==> src/rtl/modulo_convertidor_binario_bcd_secuencial_pkg.sv <==
// Shared types and constants for the sequential binary-to-BCD converter.
package paquete_bcd;

  typedef enum logic [1:0] {
    LIBRE,
    DESPLAZAR,
    TERMINADO
  } tipo_estado_bcd;

  localparam int         ANCHO_DIGITO  = 4;
  localparam logic [3:0] UMBRAL_AJUSTE = 4'd5;
  localparam logic [3:0] SUMA_AJUSTE   = 4'd3;

  // Decimal digits needed for an ancho-bit magnitude: ceil(ancho * log10(2)).
  // log10(2) ~= 0.30103; the product is never an exact integer for ancho > 0,
  // so rounding up with integer arithmetic is exact for practical widths.
  function automatic int digitos_minimos(input int ancho);
    return (ancho * 30103 + 99999) / 100000;
  endfunction

endpackage

==> src/rtl/modulo_convertidor_binario_bcd_secuencial_ajuste.sv <==
// Double-dabble digit correction: a digit of 5 or more gets +3 before the shift.
module modulo_ajuste_digito
  import paquete_bcd::*;
(
  input  logic [ANCHO_DIGITO-1:0] digito_entrada,
  output logic [ANCHO_DIGITO-1:0] digito_salida
);

  // Add 3 so the following left shift carries correctly into the next decade.
  always_comb begin
    digito_salida = digito_entrada;
    if (digito_entrada >= UMBRAL_AJUSTE) begin
      digito_salida = digito_entrada + SUMA_AJUSTE;
    end
  end

endmodule

==> src/rtl/modulo_convertidor_binario_bcd_secuencial.sv <==
// Multi-cycle binary-to-BCD converter (double dabble), one operand bit per clock,
// valid/ready handshake on input and output.
// Optional feature macro: BCD_SIGNO_EN (two's complement operand, sign on salida_signo).
module modulo_convertidor_binario_bcd_secuencial
  import paquete_bcd::*;
#(
  parameter int ANCHO_ENTRADA = 8,
  parameter int DIGITOS       = 3
) (
  input  logic                            reloj,
  input  logic                            reset,
  input  logic                            entrada_valida,
  output logic                            entrada_lista,
  input  logic [ANCHO_ENTRADA-1:0]        entrada_binario,
  output logic                            salida_valida,
  input  logic                            salida_aceptada,
  output logic [ANCHO_DIGITO*DIGITOS-1:0] salida_bcd,
  output logic                            salida_signo
);

  localparam int ANCHO_BCD    = ANCHO_DIGITO * DIGITOS;
  localparam int ANCHO_CUENTA = $clog2(ANCHO_ENTRADA + 1);
  localparam logic [ANCHO_CUENTA-1:0] ULTIMA_CUENTA = ANCHO_CUENTA'(ANCHO_ENTRADA - 1);

  if (ANCHO_ENTRADA < 2) begin : g_chequeo_ancho
    $error("ANCHO_ENTRADA must be at least 2");
  end
  if (DIGITOS < digitos_minimos(ANCHO_ENTRADA)) begin : g_chequeo_digitos
    $error("DIGITOS too small to hold the largest converted value");
  end

  tipo_estado_bcd             estado_q, estado_d;
  logic [ANCHO_CUENTA-1:0]    cuenta_q, cuenta_d;
  logic [ANCHO_BCD-1:0]       acum_q, acum_d;
  logic [ANCHO_ENTRADA-1:0]   despl_q, despl_d;
  logic [ANCHO_BCD-1:0]       bcd_q, bcd_d;
  logic                       signo_captura_q, signo_captura_d;
  logic                       signo_q, signo_d;
  logic                       valida_q, valida_d;
  logic                       lista_q, lista_d;

  logic [ANCHO_BCD-1:0]               acum_ajustado;
  logic [ANCHO_BCD+ANCHO_ENTRADA-1:0] desplazado;
  logic [ANCHO_ENTRADA-1:0]           magnitud;
  logic                               signo_entrada;

  for (genvar g = 0; g < DIGITOS; g++) begin : g_ajuste
    modulo_ajuste_digito u_ajuste (
      .digito_entrada (acum_q[g*ANCHO_DIGITO +: ANCHO_DIGITO]),
      .digito_salida  (acum_ajustado[g*ANCHO_DIGITO +: ANCHO_DIGITO])
    );
  end

  // Operand seen as a magnitude plus sign; the most negative value maps to 2^(N-1).
  always_comb begin
`ifdef BCD_SIGNO_EN
    signo_entrada = entrada_binario[ANCHO_ENTRADA-1];
    magnitud      = signo_entrada ? (~entrada_binario + ANCHO_ENTRADA'(1)) : entrada_binario;
`else
    signo_entrada = 1'b0;
    magnitud      = entrada_binario;
`endif
  end

  // Next-state logic: capture, shift with digit correction, then hold the result.
  always_comb begin
    estado_d        = estado_q;
    cuenta_d        = cuenta_q;
    acum_d          = acum_q;
    despl_d         = despl_q;
    bcd_d           = bcd_q;
    signo_captura_d = signo_captura_q;
    signo_d         = signo_q;
    valida_d        = valida_q;
    lista_d         = lista_q;
    desplazado      = {acum_ajustado, despl_q} << 1;
    case (estado_q)
      LIBRE: begin
        if (entrada_valida && lista_q) begin
          despl_d         = magnitud;
          acum_d          = '0;
          cuenta_d        = '0;
          signo_captura_d = signo_entrada;
          lista_d         = 1'b0;
          estado_d        = DESPLAZAR;
        end
      end
      DESPLAZAR: begin
        acum_d   = desplazado[ANCHO_BCD+ANCHO_ENTRADA-1 -: ANCHO_BCD];
        despl_d  = desplazado[ANCHO_ENTRADA-1:0];
        cuenta_d = cuenta_q + ANCHO_CUENTA'(1);
        if (cuenta_q == ULTIMA_CUENTA) begin
          bcd_d    = desplazado[ANCHO_BCD+ANCHO_ENTRADA-1 -: ANCHO_BCD];
          signo_d  = signo_captura_q;
          valida_d = 1'b1;
          estado_d = TERMINADO;
        end
      end
      TERMINADO: begin
        if (salida_aceptada) begin
          valida_d = 1'b0;
          lista_d  = 1'b1;
          estado_d = LIBRE;
        end
      end
      default: begin
        estado_d = LIBRE;
        valida_d = 1'b0;
        lista_d  = 1'b1;
      end
    endcase
  end

  // State and registered handshake/result outputs; reset aborts any conversion.
  always_ff @(posedge reloj or posedge reset) begin
    if (reset) begin
      estado_q        <= LIBRE;
      cuenta_q        <= '0;
      acum_q          <= '0;
      despl_q         <= '0;
      bcd_q           <= '0;
      signo_captura_q <= 1'b0;
      signo_q         <= 1'b0;
      valida_q        <= 1'b0;
      lista_q         <= 1'b1;
    end else begin
      estado_q        <= estado_d;
      cuenta_q        <= cuenta_d;
      acum_q          <= acum_d;
      despl_q         <= despl_d;
      bcd_q           <= bcd_d;
      signo_captura_q <= signo_captura_d;
      signo_q         <= signo_d;
      valida_q        <= valida_d;
      lista_q         <= lista_d;
    end
  end

  assign entrada_lista = lista_q;
  assign salida_valida = valida_q;
  assign salida_bcd    = bcd_q;
  assign salida_signo  = signo_q;

endmodule

==> config.mk <==
export PLATFORM = ihp-sg13g2
export DESIGN_NAME = modulo_convertidor_binario_bcd_secuencial
export DESIGN_NICKNAME = d
export VERILOG_FILES = /design/src/rtl/modulo_convertidor_binario_bcd_secuencial_pkg.sv /design/src/rtl/modulo_convertidor_binario_bcd_secuencial_ajuste.sv /design/src/rtl/modulo_convertidor_binario_bcd_secuencial.sv
export SDC_FILE = /design/constraint.sdc
export NUM_CORES = 1
export LEC_CHECK = 0
export BUFFER_PORTS_ARGS = -buffer_cell sg13g2_buf_2
export CAP_MARGIN = 20
export CELL_PAD_IN_SITES_DETAIL_PLACEMENT = 0
export CELL_PAD_IN_SITES_GLOBAL_PLACEMENT = 1
export CORE_AREA = 18 18 112 115
export DETAILED_ROUTE_END_ITERATION = 12
export DIE_AREA = 0 0 130 133
export PLACE_DENSITY_LB_ADDON = 0.15
export RECOVER_POWER = 25
export SLEW_MARGIN = 20
export SYNTH_ARGS = -nofsm -noshare
export SYNTH_HDL_FRONTEND = slang
export SYNTH_SLANG_ARGS = --single-unit
==> constraint.sdc <==
create_clock -name reloj -period 3 [get_ports reloj]
set_input_delay 0.6 -clock reloj [delete_from_list [all_inputs] [get_ports reloj]]
set_output_delay 0.6 -clock reloj [all_outputs]
set_load 0.005 [all_outputs]
==> results of run 1 <==
## worst max-delay path: cells and delay by family
kind / cells / cell delay (ns)
compound gates: 2 / 0.33
buf+inv: 3 / 0.48
simple gates: 2 / 0.15
## area by class of cell
class / instances / share of cell area (%)
clock buffer: 9 / 3.516
inverter: 7 / 1.025
multi-input combinational: 136 / 33.35
sequential: 40 / 52.73
tie: 1 / 0.1953
timing repair buffer: 41 / 9.180
## metal layers
| metal | vias up | routed length, µm |
|---|---|---|
| Metal3 | 25 | 2428 |
| Metal1 | 772 | - |
| Metal4 | 0 | 142 |
| Metal5 | - | 0 |
| Metal2 | 659 | 3151 |
## worst max-delay path by stage
stage,depth (start not counted),to,slack (ns)
floorplan,1,acum_q[0],1.50
global placement,7,despl_q[7],1.33
detailed placement,7,despl_q[6],1.28
CTS,7,despl_q[6],1.52
global route,7,despl_q[6],1.41
finish,7,despl_q[6],1.53
## sequential cells by signal (all words and copies together) (netlist names)
register and count:
cuenta_q 4, despl_q 8, acum_q 12, estado_q 2, salida_bcd 12, salida_valida 1, entrada_lista 1
## cells in the mapped netlist (all sizes together), types with 3 or more instances
cell / instances
inv: 7
mux2: 4
a21oi: 24
buf: 10
nor3: 6
nand2: 19
dfrbpq: 40
o21ai: 32
nand2b: 4
a21o: 3
and2: 7
a22oi: 5
or2: 4
nor2: 20
## cells by family after synthesis
family | after synthesis
buffers and inverters | 17
muxes | 4
xor gates and xnor gates | 2
and+or+nand+nor | 66
DFF | 40
AOI/OAI and AO/OA | 64
other | 1
## report_power, final
group / switching [mW] / internal [mW]
clock network: 0.115 / 0.110
registers: 0.105 / 1.02
logic: 0.197 / 0.163
==> results_dict.tcl, run 1 <==
set metrics [dict create \
    synth_fp_nets 206 \
    cp_cell_sequence "buf_2 -> nor2b_1 -> o21ai_1 -> buf_1 -> buf_1 -> nand2_1 -> o21ai_1" \
    io_buffers 25 \
    slew_headroom_pct 82.11 \
    cp_data_arrival_time_ns 1.56 \
    gr-max-usage-layer "Metal2" \
    nWellTaps 0 \
    diodes 0 \
    clock-root-buffer "sg13g2_buf_4" \
    critical_path.slowest_cell "sg13g2_o21ai_1" \
    post_route_cells_drive_above_1_share_pct 14.10 \
    synth_area_um2 3335 \
    crit_path_start_kind "input port" \
    yosysWarnings 1 \
    die_w_um 130 \
    routed_wl_per_cell_um 24.45 \
    placed_cells_incl_taps 225 \
    timing.max_cap.violations 0 \
    stdcell_count 234 \
    maximum_buffer_depth_of_the_clock_tree 2 \
    detail_route.vias_per_cell 6.222 \
    placed_instance_area_um2 3594 \
    cts_buffers 9 \
    timing.hold.worst.class "register to register" \
    ys.flop_type "sg13g2_dfrbpq_1" \
    worst_hold_startpoint "despl_q[3]" \
    post-place-ws_ns 1.285 \
    dp_hpwl_um 4345 \
    hold_end "despl_q[3]" \
    end_kind "register" \
    yosys-top-cells-area "sg13g2_dfrbpq_1 59%, sg13g2_o21ai_1 8.7%, sg13g2_a21oi_1 6.5%" \
    core_area_um2 8845 \
    grt.total_usage_pct 4.915 \
    synth_comb_area_leader "compound AO/OA/AOI/OAI gates" \
    synthesis.instances 194 \
    multi_input_comb_area_um2 1239 \
    layout.area.seq_um2 1960 \
    antenna_found_initial 0 \
    tritoncts "done" \
    area_fraction_in_compound_gates_after_synthesis_pct 18.00 \
    cts.reportedPaths.clkPinSlew_ns 0.04 \
    number_of_flip_flops_and_latches_in_the_synthesized_netlist 40 \
    final_area_um2 3716 \
    drv_fanout 0 \
    synth_top_cell_by_area "sg13g2_dfrbpq_1" \
    cts_hold_repair.buffers 0 \
    die_height_um 133 \
    die-area_um2 17290 \
    grtUsagemetal4_pct 0.1669 \
    ys_seq_area_share_pct 58.76 \
    min_delay_path_depth 2 \
    cts_sinks 40 \
    timing.hold.ws_ns 0.2852 \
    cts-htree-levels 3 \
    power-per-cell-area_nw_per_um2 459.1 \
    final_common_cell "sg13g2_dfrbpq_1" \
    rsz0062_at_grt "no" \
    num_rows 25 \
    metal3_usage_pct 7.282 \
    cts_resized 0 \
    starting_density_of_the_core_pct 37.70 \
    finalCoreUtilization_pct 42.01 \
    critical_path.reg2reg.startpoint "estado_q[0]" \
    path_max_fanout 8 \
    grt-ovfl-total 0 \
    fillers 546 \
    firstDrtPassIters 4 \
    worst_pin_slew_ns 0.4486 \
    power.leakage_nw 336.4 \
    worstRegToRegCells 6 \
    cpPeakStageDelay_ns 0.28 \
    antenna_left 0 \
    first_iter_violations 90 \
    outcome "completed" \
    period_share_pct 49.02 \
    cts_setup_buffers 0 \
    finalHoldViolCount 0 \
    yosys.cell_types.count 23 \
    peak_freq_mhz 680.0 \
    grt_max_degree 9 \
    timing.final.setup_violations 0 \
    routed_wl_um 5722 \
    synth.avg_cell_area_um2 17.19 \
    num_io_pins 27 \
    clock-skew-final_ns 0.005526 \
    fin_total_pwr_mw 1.706 \
    grt_first_pass_wirelength_um 9331 \
    xor_and_xnor_fraction_of_the_mapped_netlist_area_pct 0.8706 \
    synth.mux.area_fraction_pct 2.176 \
    shortest_clock_period_the_worst_path_allows_after_layout_ns 1.471 \
    grt.metal2_usage_pct 13.07 \
    synth_simple_gate_area_share_pct 16.32 \
    vdd_ir_drop_max_mv 6.191 \
    critPathLaunch "entrada_valida" \
    final_critical_path_setup_slack_ns 1.529 \
    data_required_time_of_the_worst_path_ns 3.09 \
    reg2reg_setup_slack_ns 1.71 \
    leading_cell_types_in_the_layout_fill_and_taps_excluded "40 x sg13g2_dfrbpq_1, 32 x sg13g2_o21ai_1, 24 x sg13g2_a21oi_1, 24 x sg13g2_buf_2, 20 x sg13g2_nor2_1" \
    vias 1456 \
    path_class "input port to register" \
    syn2layout_area_growth_pct 11.43 \
    timing.setup.tns_ns 0 \
    crit-reg2reg-capture "salida_bcd[1]" \
    drcViolationCount 0 \
    grt_pass1_vias 1487 \
    design.final.nets 248 \
    timing.final.max_slew_violations 0 \
    finalWeightedCongestion 0.4648 \
    clk_latency_ns 0.22 \
    synth_top_cell_area_share_pct 58.76 \
]
(Power assumes the default switching activity.)
==> run 2: changes to the inputs <==
==> constraint.sdc (replaced) <==
create_clock -name reloj -period 1.4 [get_ports reloj]
set_input_delay 0.28 -clock reloj [delete_from_list [all_inputs] [get_ports reloj]]
set_output_delay 0.28 -clock reloj [all_outputs]
set_load 0.005 [all_outputs]
==> run 2 against run 1 <==
  * Die area unchanged
  * Count of clock-buffer cells in the layout is the same
  * First-iteration DRC count up 39%
==> results_dict.tcl, run 2 (synthesis gave the netlist of run 1 again) <==
set metrics [dict create \
    grt_max_degree 9 \
    slew_headroom_pct 89.86 \
    maximum_buffer_depth_of_the_clock_tree 2 \
    metal3_wirelength_um 2346 \
    drcViolationCount 0 \
    detail_route.vias_per_cell 6.054 \
    multi_input_comb_area_um2 1246 \
    fin_total_pwr_mw 3.651 \
    timing.final.setup_violations 0 \
    critPathLaunch "estado_q[0]" \
    layout.area.seq_um2 1960 \
    worst_hold_startpoint "entrada_binario[0]" \
    critical_path.reg2reg.startpoint "estado_q[0]" \
    die_height_um 133 \
    worst_pin_slew_ns 0.2541 \
    clock-skew-final_ns 0.005468 \
    io_buffers 25 \
    peak_freq_mhz 839.7 \
    rsz0062_at_grt "no" \
    firstDrtPassIters 4 \
    die-area_um2 17290 \
    timing.hold.worst.class "input port to register" \
    post-place-ws_ns 0.2362 \
    timing.setup.tns_ns 0 \
    first_iter_violations 125 \
    syn2layout_area_growth_pct 12.89 \
    antenna_found_initial 0 \
    power-per-cell-area_nw_per_um2 969.7 \
    shortest_clock_period_the_worst_path_allows_after_layout_ns 1.191 \
    cts_setup_buffers 0 \
    vias 1447 \
    leading_cell_types_in_the_layout_fill_and_taps_excluded "40 x sg13g2_dfrbpq_1, 32 x sg13g2_o21ai_1, 27 x sg13g2_buf_2" \
    grt_first_pass_wirelength_um 9036 \
    crit_path_start_kind "register" \
    routed_wl_um 5494 \
    route.layer.metal2.wl_um 3016 \
    num_io_pins 27 \
    grtUsagemetal4_pct 0.05563 \
    fillers 557 \
    gr-max-usage-layer "Metal2" \
    end_kind "register" \
    nWellTaps 0 \
    num_rows 25 \
    cts_hold_repair.buffers 0 \
    final_critical_path_setup_slack_ns 0.2091 \
    grt-ovfl-total 0 \
    diodes 0 \
    data_required_time_of_the_worst_path_ns 1.48 \
    path_max_fanout 8 \
    die_w_um 130 \
    cts_buffers 9 \
    vdd_ir_drop_max_mv 3.871 \
    metal3_usage_pct 7.302 \
    grt.total_usage_pct 4.768 \
    grt_pass1_vias 1501 \
    core_area_um2 8845 \
    routed_wl_per_cell_um 22.99 \
    cts_sinks 40 \
    cts-htree-levels 3 \
    path_class "register to register" \
    timing.final.max_slew_violations 0 \
    timing.max_cap.violations 0 \
    cts_resized 0 \
    design.final.nets 253 \
    finalCoreUtilization_pct 42.56 \
    finalWeightedCongestion 0.4686 \
    drv_fanout 0 \
    final_common_cell "sg13g2_dfrbpq_1" \
    starting_density_of_the_core_pct 37.70 \
    post_route_cells_drive_above_1_share_pct 15.48 \
    antenna_left 0 \
    cts.reportedPaths.clkPinSlew_ns 0.04 \
    clk_latency_ns 0.22 \
    power.leakage_nw 331.3 \
    cp_data_arrival_time_ns 1.27 \
    clock-root-buffer "sg13g2_buf_4" \
    tritoncts "done" \
    finalHoldViolCount 0 \
    routed-wl-metal4_um 131 \
    period_share_pct 85.06 \
    dp_hpwl_um 4236 \
    grt.metal2_usage_pct 12.46 \
    outcome "completed" \
]
## run 2: worst max-delay path, stage by stage, from the launching register on
cell and delay (ns):
sg13g2_dfrbpq_1 0.25, sg13g2_nand2b_1 0.17, sg13g2_buf_1 0.19, sg13g2_buf_1 0.18, sg13g2_nor3_1 0.13, sg13g2_o21ai_1 0.08, sg13g2_o21ai_1 0.05
## run 2: power by group
part / switching [mW] / internal [mW]
registers: 0.222 / 2.18
clock network: 0.234 / 0.235
logic: 0.426 / 0.356
## run 2: path summary, 6_finish.rpt
kind / endpoint / slack, ns / cells after the start
max: acum_q[3] / 0.21 / 6
min: despl_q[0] / 0.25 / 3
max reg2reg: acum_q[3] / 0.21 / 6
min reg2reg: despl_q[6] / 0.28 / 2
max in group asynchronous: salida_valida / 0.71 / 3
min in group asynchronous: acum_q[0] / 0.38 / 2
## run 2: layout make-up
| class | instances | area share [%] |
|---|---|---|
| sequential | 40 | 52.05 |
| timing repair buffer | 46 | 10.17 |
| clock buffer | 9 | 3.470 |
| multi-input combinational | 136 | 33.11 |
| inverter | 7 | 1.012 |
| tie | 1 | 0.1928 |
## run 2: routing by layer
metal | share of wire [%] | up-vias
Metal1 | - | 789
Metal2 | 55 | 639
Metal3 | 43 | 19
Metal4 | 2.4 | 0
Metal5 | 0 | -
## run 2: per-stage QoR
step                      hold slack [ns]  cell area, µm²  std cells
after global placement             0.2712            3634        230
final                              0.2506            3765        239
after global routing               0.2389            3765        239
after detailed placement           0.2760            3634        230
after CTS                          0.2401            3765        239
after floorplan                    0.2616            3335        194
==> run 3: changes to the inputs <==
==> constraint.sdc (replaced) <==
create_clock -name reloj -period 1.54 [get_ports reloj]
set_input_delay 0.308 -clock reloj [delete_from_list [all_inputs] [get_ports reloj]]
set_output_delay 0.308 -clock reloj [all_outputs]
set_load 0.005 [all_outputs]
==> run 3 against run 2 <==
  * Flip-flop and latch count stayed put
  * Critical path depth unchanged
  * First-iteration DRC count is 11% lower
  * Count of clock-buffer cells in the layout stayed put
  * Register-to-register slack better by 0.14 ns
  * Setup slack improved by 0.14 ns
  * Clock skew shrank 0.0020 ns
  * Sequential share of layout area up 0.23 points
  * Final cell count shrank 0.84%
  * Largest power group unchanged
  * Hold slack improved by 0.011 ns
  * Power shrank 8.7%
  * Core utilization is 0.18 points lower
  * Critical endpoint is now acum_q[7]
==> results_dict.tcl, run 3 (synthesis gave the netlist of run 1 again) <==
set metrics [dict create \
    dp_hpwl_um 4314 \
    final_common_cell "sg13g2_dfrbpq_1" \
    final_critical_path_setup_slack_ns 0.3478 \
    min_delay_path_depth 3 \
    route.layer.metal2.wl_um 3266 \
    starting_density_of_the_core_pct 37.70 \
    clock-skew-final_ns 0.003508 \
    placed_instance_area_um2 3620 \
    hold_end "despl_q[0]" \
    peak_freq_mhz 838.8 \
    timing.hold.worst.class "input port to register" \
    final_area_um2 3749 \
    die_w_um 130 \
    rsz0062_at_grt "no" \
    finalCoreUtilization_pct 42.38 \
    path_max_fanout 8 \
    clock-root-buffer "sg13g2_buf_4" \
    post-place-ws_ns 0.3641 \
    num_io_pins 27 \
    slew_headroom_pct 82.59 \
    data_required_time_of_the_worst_path_ns 1.63 \
    grt-ovfl-total 0 \
    diodes 0 \
    worst_hold_startpoint "entrada_binario[0]" \
    cts.reportedPaths.clkPinSlew_ns 0.04 \
    grt_pass1_vias 1482 \
    vdd_ir_drop_max_mv 4.571 \
    leading_cell_types_in_the_layout_fill_and_taps_excluded "40 x sg13g2_dfrbpq_1, 32 x sg13g2_o21ai_1, 26 x sg13g2_buf_2" \
    fillers 546 \
    crit-reg2reg-capture "acum_q[7]" \
    nWellTaps 0 \
    maximum_buffer_depth_of_the_clock_tree 2 \
    grt_max_degree 9 \
    post_route_cells_drive_above_1_share_pct 15.19 \
    cts-htree-levels 3 \
    timing.final.setup_violations 0 \
    cts_resized 0 \
    tritoncts "done" \
    worstRegToRegCells 6 \
    routed-wl-metal4_um 61 \
    power-per-cell-area_nw_per_um2 889.0 \
    num_rows 25 \
    detail_route.vias_per_cell 6.114 \
    drv_fanout 0 \
    crit_path_start_kind "register" \
    routed_wl_um 5630 \
    cp_data_arrival_time_ns 1.29 \
    grt.metal2_usage_pct 13.27 \
    drcViolationCount 0 \
    syn2layout_area_growth_pct 12.40 \
    timing.max_cap.violations 0 \
    die_height_um 133 \
    period_share_pct 77.42 \
    design.final.nets 251 \
    gr-max-usage-layer "Metal2" \
    grt.total_usage_pct 4.786 \
    worst_pin_slew_ns 0.4365 \
    critical_path.reg2reg.startpoint "estado_q[0]" \
    firstDrtPassIters 4 \
    grt_first_pass_wirelength_um 9122 \
    cts_sinks 40 \
    routed_wl_per_cell_um 23.76 \
    finalHoldViolCount 0 \
    io_buffers 25 \
    cts_buffers 9 \
    timing.final.max_slew_violations 0 \
    end_kind "register" \
    metal3_usage_pct 6.759 \
    reg2reg_setup_slack_ns 0.35 \
    first_iter_violations 111 \
    shortest_clock_period_the_worst_path_allows_after_layout_ns 1.192 \
    cts_setup_buffers 0 \
    path_class "register to register" \
    antenna_found_initial 0 \
    metal3_wirelength_um 2302 \
    grtUsagemetal4_pct 0.08345 \
    die-area_um2 17290 \
    outcome "completed" \
    cts_hold_repair.buffers 0 \
    vias 1449 \
    timing.setup.tns_ns 0 \
    core_area_um2 8845 \
    finalWeightedCongestion 0.4674 \
    antenna_left 0 \
    clk_latency_ns 0.22 \
    power.leakage_nw 335.0 \
]
-- run 3: worst max-delay path, cell delays in order, from the launching register on --
cell	delay (ns)
sg13g2_dfrbpq_1	0.25
sg13g2_nand2b_1	0.17
sg13g2_buf_1	0.19
sg13g2_buf_1	0.17
sg13g2_nor3_1	0.14
sg13g2_o21ai_1	0.09
sg13g2_o21ai_1	0.05
-- run 3: through the flow --
step | hold slack (ns) | total power, mW | instances
floorplan | 0.2616 | 2.618 | 194
global placement | 0.2737 | 2.893 | 228
detailed placement | 0.2752 | 2.932 | 228
CTS | 0.2526 | 3.369 | 237
global route | 0.2702 | 3.538 | 237
finish | 0.2620 | 3.332 | 237
-- run 3: worst max path at each step --
| stage | to | slack (ns) | start |
|---|---|---|---|
| floorplan | acum_q[0] | 0.33 | reset |
| global placement | despl_q[7] | 0.38 | entrada_valida |
| detailed placement | acum_q[7] | 0.36 | estado_q[0] |
| CTS | salida_bcd[9] | 0.35 | estado_q[0] |
| global route | salida_bcd[9] | 0.26 | estado_q[0] |
| finish | acum_q[7] | 0.35 | estado_q[0] |
-- run 3: per-layer routing --
layer	up-vias	part of all wire [%]
Metal5	-	0
Metal4	0	1.1
Metal3	13	41
Metal2	655	58
Metal1	781	-
-- run 3: final cells by class --
type	instances	area [µm²]	area share, %
tie	1	7.258	0.1936
multi-input combinational	136	1246	33.25
sequential	40	1960	52.27
timing repair buffer	44	366.5	9.777
clock buffer	9	130.6	3.485
inverter	7	38.10	1.016
-- run 3: power breakdown --
| part | internal [mW] | total (mW) | switching [mW] |
|---|---|---|---|
| Combinational | 0.323 | 0.716 | 0.393 |
| Clock | 0.214 | 0.433 | 0.218 |
| Sequential | 1.98 | 2.18 | 0.204 |
